`src/rtl/dmem_arbiter_pkg.sv`:
```
// dmem_arbiter_pkg: shared widths, arbiter state encoding and command record
package dmem_arbiter_pkg;
  localparam int AddrWidth = 32;
  localparam int DataWidth = 32;
  localparam int Func3Width = 3;
  localparam int ArbStateWidth = 2;
  typedef enum logic [ArbStateWidth-1:0] {
    ArbIdle   = 2'd0,
    ArbAccess = 2'd1,
    ArbResp   = 2'd2
  } arb_state_t;
  typedef struct packed {
    logic                  we;
    logic [Func3Width-1:0] func3;
    logic [AddrWidth-1:0]  addr;
    logic [DataWidth-1:0]  wdata;
    logic                  win;
  } arb_cmd_t;
endpackage

```
`src/rtl/dmem_arbiter_if.sv`:
```
// dmem_arbiter_if: one requester's request/grant/response bundle
interface dmem_arbiter_if;
  import dmem_arbiter_pkg::*;
  logic                  req;
  logic                  we;
  logic [Func3Width-1:0] func3;
  logic [AddrWidth-1:0]  addr;
  logic [DataWidth-1:0]  wdata;
  logic                  gnt;
  logic                  rvalid;
  logic [DataWidth-1:0]  rdata;
  modport master (output req, we, func3, addr, wdata, input gnt, rvalid, rdata);
  modport slave (input req, we, func3, addr, wdata, output gnt, rvalid, rdata);
endinterface

```
`src/rtl/dmem_arbiter_rr_pick.sv`:
```
// arb_rr_pick: two-way round-robin pick; on a tie the port other than last wins
module arb_rr_pick (
  input  logic       i_req0,
  input  logic       i_req1,
  input  logic       i_last,
  output logic [1:0] o_gnt,
  output logic       o_win
);
  assign o_win = (i_req0 & i_req1) ? ~i_last : i_req1;
  assign o_gnt = {i_req1 & o_win, i_req0 & ~o_win};
endmodule

```
`src/rtl/dmem_arbiter.sv`:
```
// dmem_arbiter: round-robin sharing of the single data-memory port between MEM stage and debug loader
module dmem_arbiter
  import dmem_arbiter_pkg::*;
(
  input  logic                  clk,
  input  logic                  reset,
  dmem_arbiter_if.slave         io_p0,
  dmem_arbiter_if.slave         io_p1,
  output logic                  o_stall0,
  output logic                  o_busy,
  output logic                  o_mem_we,
  output logic [Func3Width-1:0] o_mem_func3,
  output logic [AddrWidth-1:0]  o_mem_addr,
  output logic [DataWidth-1:0]  o_mem_wdata,
  input  logic [DataWidth-1:0]  i_mem_rdata
);
  arb_state_t           r_state;
  logic                 r_last;
  arb_cmd_t             r_cmd;
  logic [DataWidth-1:0] r_resp;
  logic                 w_acc;
  logic                 w_resp;
  logic                 w_gp;
  logic                 w_last;
  logic                 w_win;
  logic                 w_any;
  logic [1:0]           w_pick;
  logic                 w_gnt0;
  logic                 w_rv0;
  logic                 w_rv1;
  arb_cmd_t             w_cmd;
  assign w_acc = r_state == ArbAccess;
  assign w_resp = (r_state == ArbResp) & ~reset;
  assign w_gp = ~reset & ~w_acc;
  // the port being answered this cycle already counts as last for the concurrent grant
  assign w_last = (r_state == ArbResp) ? r_cmd.win : r_last;
  arb_rr_pick u_pick (
    .i_req0 (io_p0.req),
    .i_req1 (io_p1.req),
    .i_last (w_last),
    .o_gnt  (w_pick),
    .o_win  (w_win)
  );
  assign w_any = |w_pick;
  assign w_gnt0 = w_gp & w_pick[0];
  assign io_p0.gnt = w_gnt0;
  assign io_p1.gnt = w_gp & w_pick[1];
  assign w_rv0 = w_resp & ~r_cmd.win;
  assign w_rv1 = w_resp & r_cmd.win;
  assign io_p0.rvalid = w_rv0;
  assign io_p1.rvalid = w_rv1;
  assign io_p0.rdata = w_rv0 ? r_resp : '0;
  assign io_p1.rdata = w_rv1 ? r_resp : '0;
  assign o_stall0 = io_p0.req & ~w_gnt0;
  assign o_busy = r_state != ArbIdle;
  assign o_mem_we = w_acc & r_cmd.we & ~reset;
  assign o_mem_func3 = w_acc ? r_cmd.func3 : '0;
  assign o_mem_addr = w_acc ? r_cmd.addr : '0;
  assign o_mem_wdata = w_acc ? r_cmd.wdata : '0;
  // select the winning requester's fields for latching
  always_comb begin
    w_cmd = w_win ? {io_p1.we, io_p1.func3, io_p1.addr, io_p1.wdata, 1'b1}
                  : {io_p0.we, io_p0.func3, io_p0.addr, io_p0.wdata, 1'b0};
  end
  // arbiter state, command latch and response capture
  always_ff @(posedge clk) begin
    if (reset) begin
      r_state <= ArbIdle;
      r_last <= 1'b1;
      r_cmd <= '0;
      r_resp <= '0;
    end else if (w_acc) begin
      r_resp <= r_cmd.we ? '0 : i_mem_rdata;
      r_state <= ArbResp;
    end else begin
      if (r_state == ArbResp) r_last <= r_cmd.win;
      if (w_any) begin
        r_cmd <= w_cmd;
        r_state <= ArbAccess;
      end else begin
        r_state <= ArbIdle;
      end
    end
  end
endmodule

```
`src/flat_wrapper.sv`:
```
// flat-port wrapper written by rule: the top's interface ports become plain ports
module dmem_arbiter_flat import dmem_arbiter_pkg::*;
  (clk, reset, o_stall0, o_busy, o_mem_we, o_mem_func3, o_mem_addr, o_mem_wdata, i_mem_rdata, io_p0_req, io_p0_we, io_p0_func3, io_p0_addr, io_p0_wdata, io_p0_gnt, io_p0_rvalid, io_p0_rdata, io_p1_req, io_p1_we, io_p1_func3, io_p1_addr, io_p1_wdata, io_p1_gnt, io_p1_rvalid, io_p1_rdata);
  dmem_arbiter_if io_p0_i ();
  dmem_arbiter_if io_p1_i ();
  input  logic clk;
  input  logic reset;
  output logic o_stall0;
  output logic o_busy;
  output logic o_mem_we;
  output logic [Func3Width-1:0] o_mem_func3;
  output logic [AddrWidth-1:0] o_mem_addr;
  output logic [DataWidth-1:0] o_mem_wdata;
  input  logic [DataWidth-1:0] i_mem_rdata;
  input wire logic [$bits(io_p0_i.req)-1:0] io_p0_req;
  input wire logic [$bits(io_p0_i.we)-1:0] io_p0_we;
  input wire logic [$bits(io_p0_i.func3)-1:0] io_p0_func3;
  input wire logic [$bits(io_p0_i.addr)-1:0] io_p0_addr;
  input wire logic [$bits(io_p0_i.wdata)-1:0] io_p0_wdata;
  output wire logic [$bits(io_p0_i.gnt)-1:0] io_p0_gnt;
  output wire logic [$bits(io_p0_i.rvalid)-1:0] io_p0_rvalid;
  output wire logic [$bits(io_p0_i.rdata)-1:0] io_p0_rdata;
  input wire logic [$bits(io_p1_i.req)-1:0] io_p1_req;
  input wire logic [$bits(io_p1_i.we)-1:0] io_p1_we;
  input wire logic [$bits(io_p1_i.func3)-1:0] io_p1_func3;
  input wire logic [$bits(io_p1_i.addr)-1:0] io_p1_addr;
  input wire logic [$bits(io_p1_i.wdata)-1:0] io_p1_wdata;
  output wire logic [$bits(io_p1_i.gnt)-1:0] io_p1_gnt;
  output wire logic [$bits(io_p1_i.rvalid)-1:0] io_p1_rvalid;
  output wire logic [$bits(io_p1_i.rdata)-1:0] io_p1_rdata;
  assign io_p0_i.req = io_p0_req;
  assign io_p0_i.we = io_p0_we;
  assign io_p0_i.func3 = io_p0_func3;
  assign io_p0_i.addr = io_p0_addr;
  assign io_p0_i.wdata = io_p0_wdata;
  assign io_p0_gnt = io_p0_i.gnt;
  assign io_p0_rvalid = io_p0_i.rvalid;
  assign io_p0_rdata = io_p0_i.rdata;
  assign io_p1_i.req = io_p1_req;
  assign io_p1_i.we = io_p1_we;
  assign io_p1_i.func3 = io_p1_func3;
  assign io_p1_i.addr = io_p1_addr;
  assign io_p1_i.wdata = io_p1_wdata;
  assign io_p1_gnt = io_p1_i.gnt;
  assign io_p1_rvalid = io_p1_i.rvalid;
  assign io_p1_rdata = io_p1_i.rdata;
  dmem_arbiter u_core (.clk(clk), .reset(reset), .io_p0(io_p0_i), .io_p1(io_p1_i), .o_stall0(o_stall0), .o_busy(o_busy), .o_mem_we(o_mem_we), .o_mem_func3(o_mem_func3), .o_mem_addr(o_mem_addr), .o_mem_wdata(o_mem_wdata), .i_mem_rdata(i_mem_rdata));
endmodule
```
`config.mk`:
```
export PLATFORM = ihp-sg13g2
export DESIGN_NAME = dmem_arbiter_flat
export DESIGN_NICKNAME = d
export VERILOG_FILES = /design/src/rtl/dmem_arbiter_pkg.sv /design/src/rtl/dmem_arbiter_if.sv /design/src/rtl/dmem_arbiter_rr_pick.sv /design/src/rtl/dmem_arbiter.sv /design/src/flat_wrapper.sv
export SDC_FILE = /design/constraint.sdc
export NUM_CORES = 1
export LEC_CHECK = 0
export BUFFER_PORTS_ARGS = -buffer_cell sg13g2_buf_2
export CAP_MARGIN = 20
export CORE_MARGIN = 22
export CORE_UTILIZATION = 49
export CTS_BUF_LIST = sg13g2_buf_16
export DETAILED_ROUTE_END_ITERATION = 16
export GPL_TIMING_DRIVEN = 0
export PLACE_DENSITY = 0.82
export SLEW_MARGIN = 10
export SYNTH_ARGS = -nofsm -noshare
export SYNTH_HDL_FRONTEND = slang
export SYNTH_SLANG_ARGS = --single-unit
```
`constraint.sdc`:
```
create_clock -name clk -period 1.6 [get_ports clk]
set_clock_uncertainty 0.1 [all_clocks]
set_input_delay 0.08 -clock clk [delete_from_list [all_inputs] [get_ports clk]]
set_output_delay 0.08 -clock clk [all_outputs]
set_load 0.05 [all_outputs]
```
## Word-level counts from Yosys, hierarchy flattened

Cells that the tools add are included.

- Bitwise gates (word level): 18
- Equal/unequal tests: 2
- Reduce and logical (&&, ||, !) cells: 4
- Muxes and demuxes: 11

Operator list:

| kind | count |
|---|---|
| 32-bit 2-to-1 mux | 5 |
| 69-bit 2-to-1 mux | 1 |
| 1-bit AND | 12 |
| 1-bit inverter | 6 |
| 2-bit OR reduction | 2 |
| 1-bit 2-to-1 mux | 3 |
| 3-bit 2-to-1 mux | 1 |
| 2-bit by 1-bit == test with 1-bit output, second input constant | 1 |
| 2-bit == test, second input constant | 1 |
| 2-bit 2-to-1 mux | 1 |
| 2-bit AND reduction | 1 |
| 2-bit nonzero test | 1 |

- Input port bits: 172
- Bits in registers: 104
- Logic and storage cells: 44
- Output and inout port bits: 138

## Longest topological paths before layout

Gate-level depths: netlist (run 1).

- Depth in word-level cells: 9
- Mapped depth: 8

## Hierarchy

A second synthesis (run 1) with hierarchy kept.

- Cells, all modules: 704
- Area total of the unflattened synthesis: 11285.6 um^2

By module, submodules not included:

| module | cells each | area an instance (um^2) | instances |
|---|---|---|---|
| dmem_arbiter | 699 | 11245.7 | 1 |
| arb_rr_pick | 5 | 39.9 | 1 |

## Worst setup path before layout (run 1)

No wires, ideal clock.

- Path type: reg-to-output
- Start: register u_core.r_state[1]
- End: output io_p1_gnt
- Data required time: 1420 ps
- Slack: 377 ps
- Arrival time: 1043 ps
- Cell stages (with the launch flop): 7
- Buffers on the path: 3
- Path through: dfrbpq_1 nand2b_1 buf_8 nor2b_1 buf_2 buf_2 nor2b_1

- Cells in the longest elaborated chain, start to end: 6

Ends and longest elaborated chain:

| what | RTL line | text |
|---|---|---|
| start, declared | dmem_arbiter.sv:17 | `arb_state_t r_state;` |
| start signal, assigned | dmem_arbiter.sv:68 | `r_state <= ArbIdle;` |
| start signal, assigned | dmem_arbiter.sv:74 | `r_state <= ArbResp;` |
| start signal, assigned | dmem_arbiter.sv:79 | `r_state <= ArbAccess;` |
| 2-bit == test | dmem_arbiter.sv:36 | `assign w_last = (r_state == ArbResp) ? r_cmd.win : r_last;` |
| 1-bit 2-to-1 mux | - |  |
| 1-bit inverter | dmem_arbiter_rr_pick.sv:9 | `assign o_win = (i_req0 & i_req1) ? ~i_last : i_req1;` |
| 1-bit 2-to-1 mux | dmem_arbiter_rr_pick.sv:9 |  |
| 1-bit AND | dmem_arbiter_rr_pick.sv:10 | `assign o_gnt = {i_req1 & o_win, i_req0 & ~o_win};` |
| 1-bit AND * | dmem_arbiter.sv:47 | `assign io_p1.gnt = w_gp & w_pick[1];` |
| end, declared | flat_wrapper.sv:28 | `output wire logic [$bits(io_p1_i.gnt)-1:0] io_p1_gnt;` |

Mark *: on every way between the ends. The rest lies on a longest branch, timed or not.

## Final worst setup path (run 1)

- Start: register u_core.r_state[1]
- End: output o_stall0

- Cells in the longest elaborated chain, start to end: 9

Ends and longest elaborated chain:

| what | RTL line | text |
|---|---|---|
| 2-bit == test | dmem_arbiter.sv:36 |  |
| 1-bit 2-to-1 mux | - |  |
| 1-bit inverter | dmem_arbiter_rr_pick.sv:9 |  |
| 1-bit 2-to-1 mux | dmem_arbiter_rr_pick.sv:9 |  |
| 1-bit inverter | dmem_arbiter_rr_pick.sv:10 |  |
| 1-bit AND | dmem_arbiter_rr_pick.sv:10 |  |
| 1-bit AND * | dmem_arbiter.sv:45 | `assign w_gnt0 = w_gp & w_pick[0];` |
| 1-bit inverter * | dmem_arbiter.sv:54 | `assign o_stall0 = io_p0.req & ~w_gnt0;` |
| 1-bit AND * | dmem_arbiter.sv:54 |  |
| end, declared | flat_wrapper.sv:8 | `output logic o_stall0;` |

Marked as above.

==> results of run 1 <==
==> cell usage after synthesis, types with 2 or more instances <==
master,instances
buf_8,14
buf_1,29
nor2b_1,2
or2_1,2
buf_2,24
nor2_1,69
a22oi_1,32
nand2_1,5
a221oi_1,68
nand2b_1,2
o21ai_1,70
dfrbpq_1,104
nor3_2,3
a21oi_1,70
and2_1,134
mux2_1,2
buf_4,11
inv_1,102
==> cell type report <==
type | count | area (um^2)
plain buffers | 78 | 924
tie cells | 104 | 755
fillers | 852 | 4310
multi-input cells | 463 | 4550
flip-flops and latches | 104 | 5100
clock inverters | 8 | 43.5
inverters | 103 | 566
repair buffers | 482 | 5130
clock buffers | 17 | 771
==> state kept, by name (all words and copies together) (netlist names) <==
| name | count |
|---|---|
| u_core.r_cmd | 69 |
| u_core.r_last | 1 |
| u_core.r_resp | 32 |
| u_core.r_state | 2 |
==> layer usage <==
layer / GRT usage [%] / vias up / share of wire (%)
Metal4: 1.14 / 0 / 6.6
Metal1: - / 3719 / -
Metal2: 35.6 / 3659 / 51
Metal3: 20.9 / 400 / 43
Metal5: 0 / - / 0
==> kinds of logic after synthesis <==
family / share of synthesized area, %
flops: 45.8
other cells: 0.0652
compound gates: 23.4
buf+inv: 13.3
simple gates: 17.1
mux: 0.326
==> where the power goes <==
group          internal, mW  switching (mW)
Combinational         0.629           0.777
Sequential             3.80          0.0564
Clock                  1.55           0.777
==> critical path: stages, from the launching register on <==
cell      delay (ps)
dfrbpq_2         190
nor2b_2          130
mux2_1           120
buf_4            130
buf_8             90
buf_4            110
nand2_2           90
a21oi_1          110
buf_4            150
==> worst paths after layout <==
| path | startpoint | end | slack, ps | cells after the start |
|---|---|---|---|---|
| max | u_core.r_state[1] | o_stall0 | 90 | 8 |
| max reg2reg | u_core.r_state[1] | u_core.r_cmd[47] | 100 | 11 |
| min reg2reg | u_core.r_cmd[61] | u_core.r_cmd[61] | 200 | 2 |
| min | io_p1_wdata[1] | u_core.r_cmd[2] | 70 | 4 |
==> what timing repair did <==
item | 4_1_cts | 5_1_grt
hold buffers | 100 | 0
gates resized for setup | 15 | 30
pin swaps | 3 | 5
setup endpoints to repair | 74 | 90
endpoints found under the hold margin | 100 | 0
setup buffers | 3 | 1
==> impl_metrics.json, run 1 <==
{
  "run_status": "finished with violations",
  "violations": "fanout limit",
  "gr-total-overflow": 0,
  "setup_tns_ps": 0,
  "syn_avg_cell_area_um2": 14.9,
  "drtIter0Drc": 667,
  "worst_slack_ps": 88.0,
  "die_w_um": 195,
  "vias": 7778,
  "synthFlopType": "dfrbpq_1",
  "netlist_instances": 749,
  "cp.arrival_ps": 1330,
  "die_area_um2": 37900,
  "worstPathRequired_ps": 1420,
  "cts-root-buf": "buf_16",
  "min_path_type": "input port to flip-flop",
  "syn2layout_area_growth_pct": 60.3,
  "yosysSeqAreaShare_pct": 45.8,
  "setup_viol": 0,
  "place_hpwl_um": 29700,
  "ctsLongestPathBuffers": 2,
  "routed_via_density": 5.72,
  "pin_count": 310,
  "max_freq_mhz": 661,
  "finalNonFillerCells": 1359,
  "critPathKind": "flip-flop to output pin",
  "grt_max_degree": 17,
  "p_leak_nw": 446,
  "endpoint_kind": "output pin",
  "antenna_found_initial": 0,
  "rsz0062_at_grt": "true",
  "drv_fanout": 1,
  "clkSinkCount": 104,
  "grt_usage_pct": 14.0,
  "syn-cell-area_um2": 11100,
  "yosys.cell_types.count": 24,
  "routed_wl_um": 40900,
  "cts_tree": "built",
  "holdWs_ps": 66.7,
  "drive_gt1_share_pct": 29.9,
  "die_y_um": 195,
  "ys_ff_latch": 104,
  "fin_nets": 1525,
  "initial_utilization_pct": 50.2,
  "start_kind": "flip-flop",
  "power.density_nw_per_um2": 425,
  "grt_pass1_wl_um": 60000,
  "dpl_cell_area_um2": 15200,
  "clk_latency_ps": 210,
  "layout_common_cells": "340 x buf_2, 134 x and2_1, 110 x inv_1",
  "coreArea_um2": 22100,
  "htreeDepth": 4,
  "synthTopCellsByArea": "dfrbpq_1 46%, and2_1 11%, a221oi_1 8.9%, a21oi_1 5.7%, o21ai_1 5.7%",
  "ant_nets": 0,
  "cts_buffers": 17,
  "clk_pin_slew_worst_paths_ps": 30,
  "ir_drop_v": 0.00865,
  "rows": 39,
  "netlist.area_leader.share_pct": 45.8,
  "design_area_um2": 17800,
  "total_power_mw": 7.59,
  "place_congestion": 0.641,
  "numPortBuffers": 306,
  "dr_wl_metal4_um": 2700,
  "wl_metal2_um": 20800,
  "yosys_warnings": 1,
  "wire_per_inst_um": 30.1,
  "yosysTopAreaCell": "dfrbpq_1",
  "layout_commonest_cell": "buf_2",
  "drc": 0,
  "max_slew_margin_pct": 88.2,
  "fin_crit_ps": 1510,
  "fin_crit_sh_pct": 94.5,
  "final_hold_viol_count": 0,
  "metal3_length_um": 17500,
  "path_max_fanout": 8,
  "grt_pass1_vias": 7817,
  "place_inst": 1230,
  "tap_cells": 0,
  "n_antenna_cell": 0,
  "fin_util_pct": 80.5,
  "tightest_slew_ps": 296,
  "firstDrtPassIters": 4,
  "cap_violations": 0,
  "maxSlewViolCount": 0,
  "pre_cts_ws_ps": -409
}
Note: power is estimated with default switching activity, not from simulation.
==> inputs of run 2 (changes only) <==
--- a/constraint.sdc
+++ b/constraint.sdc
@@ -4,2 +4,2 @@
 set_output_delay 0.08 -clock clk [all_outputs]
-set_load 0.05 [all_outputs]
+set_load 0.01 [all_outputs]
==> run 2 against run 1 <==
The flow still finishes with violations (fanout limit). Worst setup slack improved by 11 ps. Sequential cell count unchanged. Clock power hardly changed. Critical endpoint is now u_core.r_cmd[47]. Highest routed layer is now Metal5.
==> impl_metrics.json, run 2 (synthesis gave the netlist of run 1 again) <==
{
  "fin_crit_ps": 1500,
  "power.density_nw_per_um2": 419,
  "drv_fanout": 1,
  "setup_viol": 0,
  "vias": 7747,
  "hp-start": "io_p1_wdata[1]",
  "r2r_cells": 11,
  "clkSinkCount": 104,
  "fin_crit_sh_pct": 93.8,
  "layout_common_cells": "339 x buf_2, 134 x and2_1, 110 x inv_1",
  "max_stage_delay_ps": 200,
  "grt_usage_pct": 13.9,
  "top_regs": "u_core.r_cmd x69, u_core.r_resp x32, u_core.r_state x2",
  "rows": 39,
  "maxSlewViolCount": 0,
  "firstDrtPassIters": 5,
  "ir_drop_v": 0.00520,
  "p_leak_nw": 447,
  "path_max_fanout": 8,
  "endpoint_kind": "flip-flop",
  "cts_buffers": 17,
  "cts-root-buf": "buf_16",
  "worstPathRequired_ps": 1550,
  "fin_util_pct": 80.3,
  "die_y_um": 195,
  "setup_tns_ps": 0,
  "max_slew_margin_pct": 88.3,
  "worstPathCellList": "nand2b_1 -> buf_8 -> buf_8 -> o21ai_1 -> buf_2 -> buf_8 -> buf_8 -> buf_8 -> buf_4 -> a21oi_1 -> a221oi_1",
  "place_hpwl_um": 29700,
  "layout_commonest_cell": "buf_2",
  "die_w_um": 195,
  "gr-total-overflow": 0,
  "crit_family": "buffers and inverters",
  "ff2ff_setup_slack_ps": 100,
  "ctsLongestPathBuffers": 2,
  "n_antenna_cell": 0,
  "fin_nets": 1526,
  "grt_pass1_wl_um": 59500,
  "drive_gt1_share_pct": 29.3,
  "violations": "fanout limit",
  "reg2reg_from": "u_core.r_state[1]",
  "die_area_um2": 37900,
  "whs_endpoint": "u_core.r_cmd[2]",
  "largest_reg_flops": 69,
  "tap_cells": 0,
  "wire_per_inst_um": 29.7,
  "grt_max_degree": 17,
  "max_freq_mhz": 666,
  "place_congestion": 0.641,
  "initial_utilization_pct": 50.2,
  "crit_buf_inv": 7,
  "numPortBuffers": 306,
  "clk_latency_ps": 210,
  "drc": 0,
  "cp.arrival_ps": 1450,
  "pin_count": 310,
  "routed_via_density": 5.70,
  "tightest_slew_ps": 293,
  "holdWs_ps": 66.8,
  "whs_path_depth": 4,
  "reg2reg_to": "u_core.r_cmd[47]",
  "final_hold_viol_count": 0,
  "htreeDepth": 4,
  "drtIter0Drc": 718,
  "finalNonFillerCells": 1360,
  "routed_wl_um": 40400,
  "clk_pin_slew_worst_paths_ps": 30,
  "start_kind": "flip-flop",
  "place_inst": 1230,
  "ant_nets": 0,
  "grt_pass1_vias": 7757,
  "run_status": "finished with violations",
  "antenna_found_initial": 0,
  "syn2layout_area_growth_pct": 59.8,
  "critPathKind": "flip-flop to flip-flop",
  "cp_slowest_cell": "a221oi_1",
  "coreArea_um2": 22100,
  "min_path_type": "input port to flip-flop",
  "cts_tree": "built",
  "crit_top_cell": "buf_8",
  "cap_violations": 0,
  "max_flop_register": "u_core.r_cmd"
}
==> run 2: changes by cell type in the layout (fill, tap and decap cells not counted) <==
cell,previous run,this run
buf_1,80,88
buf_8,19,18
nand2b_2,1,0
buf_4,21,16
buf_2,340,339
nand2b_1,1,2
==> run 2: per-layer routing <==
layer,track usage (%),wire length [um],vias to the layer above,share of wire [%]
Metal2,35.4,20300,3632,50
Metal5,0,14,-,0.035
Metal1,-,-,3727,-
Metal4,1.12,2760,4,6.8
Metal3,20.8,17400,384,43
==> run 2: worst max path at each step <==
| stage | from | to | slack [ps] | cells after the start |
|---|---|---|---|---|
| floorplan | u_core.r_state[1] | u_core.r_cmd[8] | 500 | 7 |
| global placement | u_core.r_state[1] | u_core.r_cmd[18] | 390 | 7 |
| detailed placement | u_core.r_state[0] | u_core.r_cmd[23] | -410 | 11 |
| CTS | u_core.r_state[1] | u_core.r_cmd[26] | 2 | 10 |
| global route | u_core.r_state[0] | io_p1_rdata[9] | -0.8 | 6 |
| finish | u_core.r_state[1] | u_core.r_cmd[47] | 100 | 11 |
==> run 2: layout make-up <==
cell class | count | area, um^2
sequential | 104 | 5100
timing repair buffer | 483 | 5090
multi-input combinational | 463 | 4550
fill | 854 | 4370
buffer | 78 | 918
clock buffer | 17 | 771
tie | 104 | 755
inverter | 103 | 566
clock inverter | 8 | 43.5
==> run 2: report_power, final <==
part	total, mW	switching [mW]	internal, mW
sequential	3.85	0.0554	3.80
combinational	1.27	0.648	0.618
clock	2.33	0.780	1.55
total	7.45	1.48	5.96
==> run 2: repair_timing <==
| item | in CTS | in global routing |
|---|---|---|
| setup endpoints to repair | 71 | 89 |
| pin swaps | 2 | 5 |
| resized for setup | 13 | 18 |
| endpoints found under the hold margin | 100 | 0 |
| hold buffers | 100 | 0 |
| setup buffers | 1 | 4 |
==> run 2: per-stage QoR <==
| stage | cell area [um^2] | power (mW) | setup slack (ps) |
|---|---|---|---|
| 2_1_floorplan | 11900 | 4.46 | 499 |
| 4_1_cts | 17700 | 7.41 | 1.65 |
| 5_1_grt | 17800 | 7.67 | -0.841 |
| 6_report | 17800 | 7.45 | 98.8 |
| 3_5_place_dp | 15200 | 4.91 | -409 |
| 3_3_place_gp | 14700 | 4.81 | 388 |
==> run 2: worst reg2reg max path, delay by kind of cell, from the launching register on <==
| family | cells | stage delay, ps |
|---|---|---|
| DFF | 1 | 190 |
| and+or+nand+nor | 1 | 100 |
| AOI/OAI and AO/OA | 3 | 280 |
| buffers and inverters | 7 | 670 |
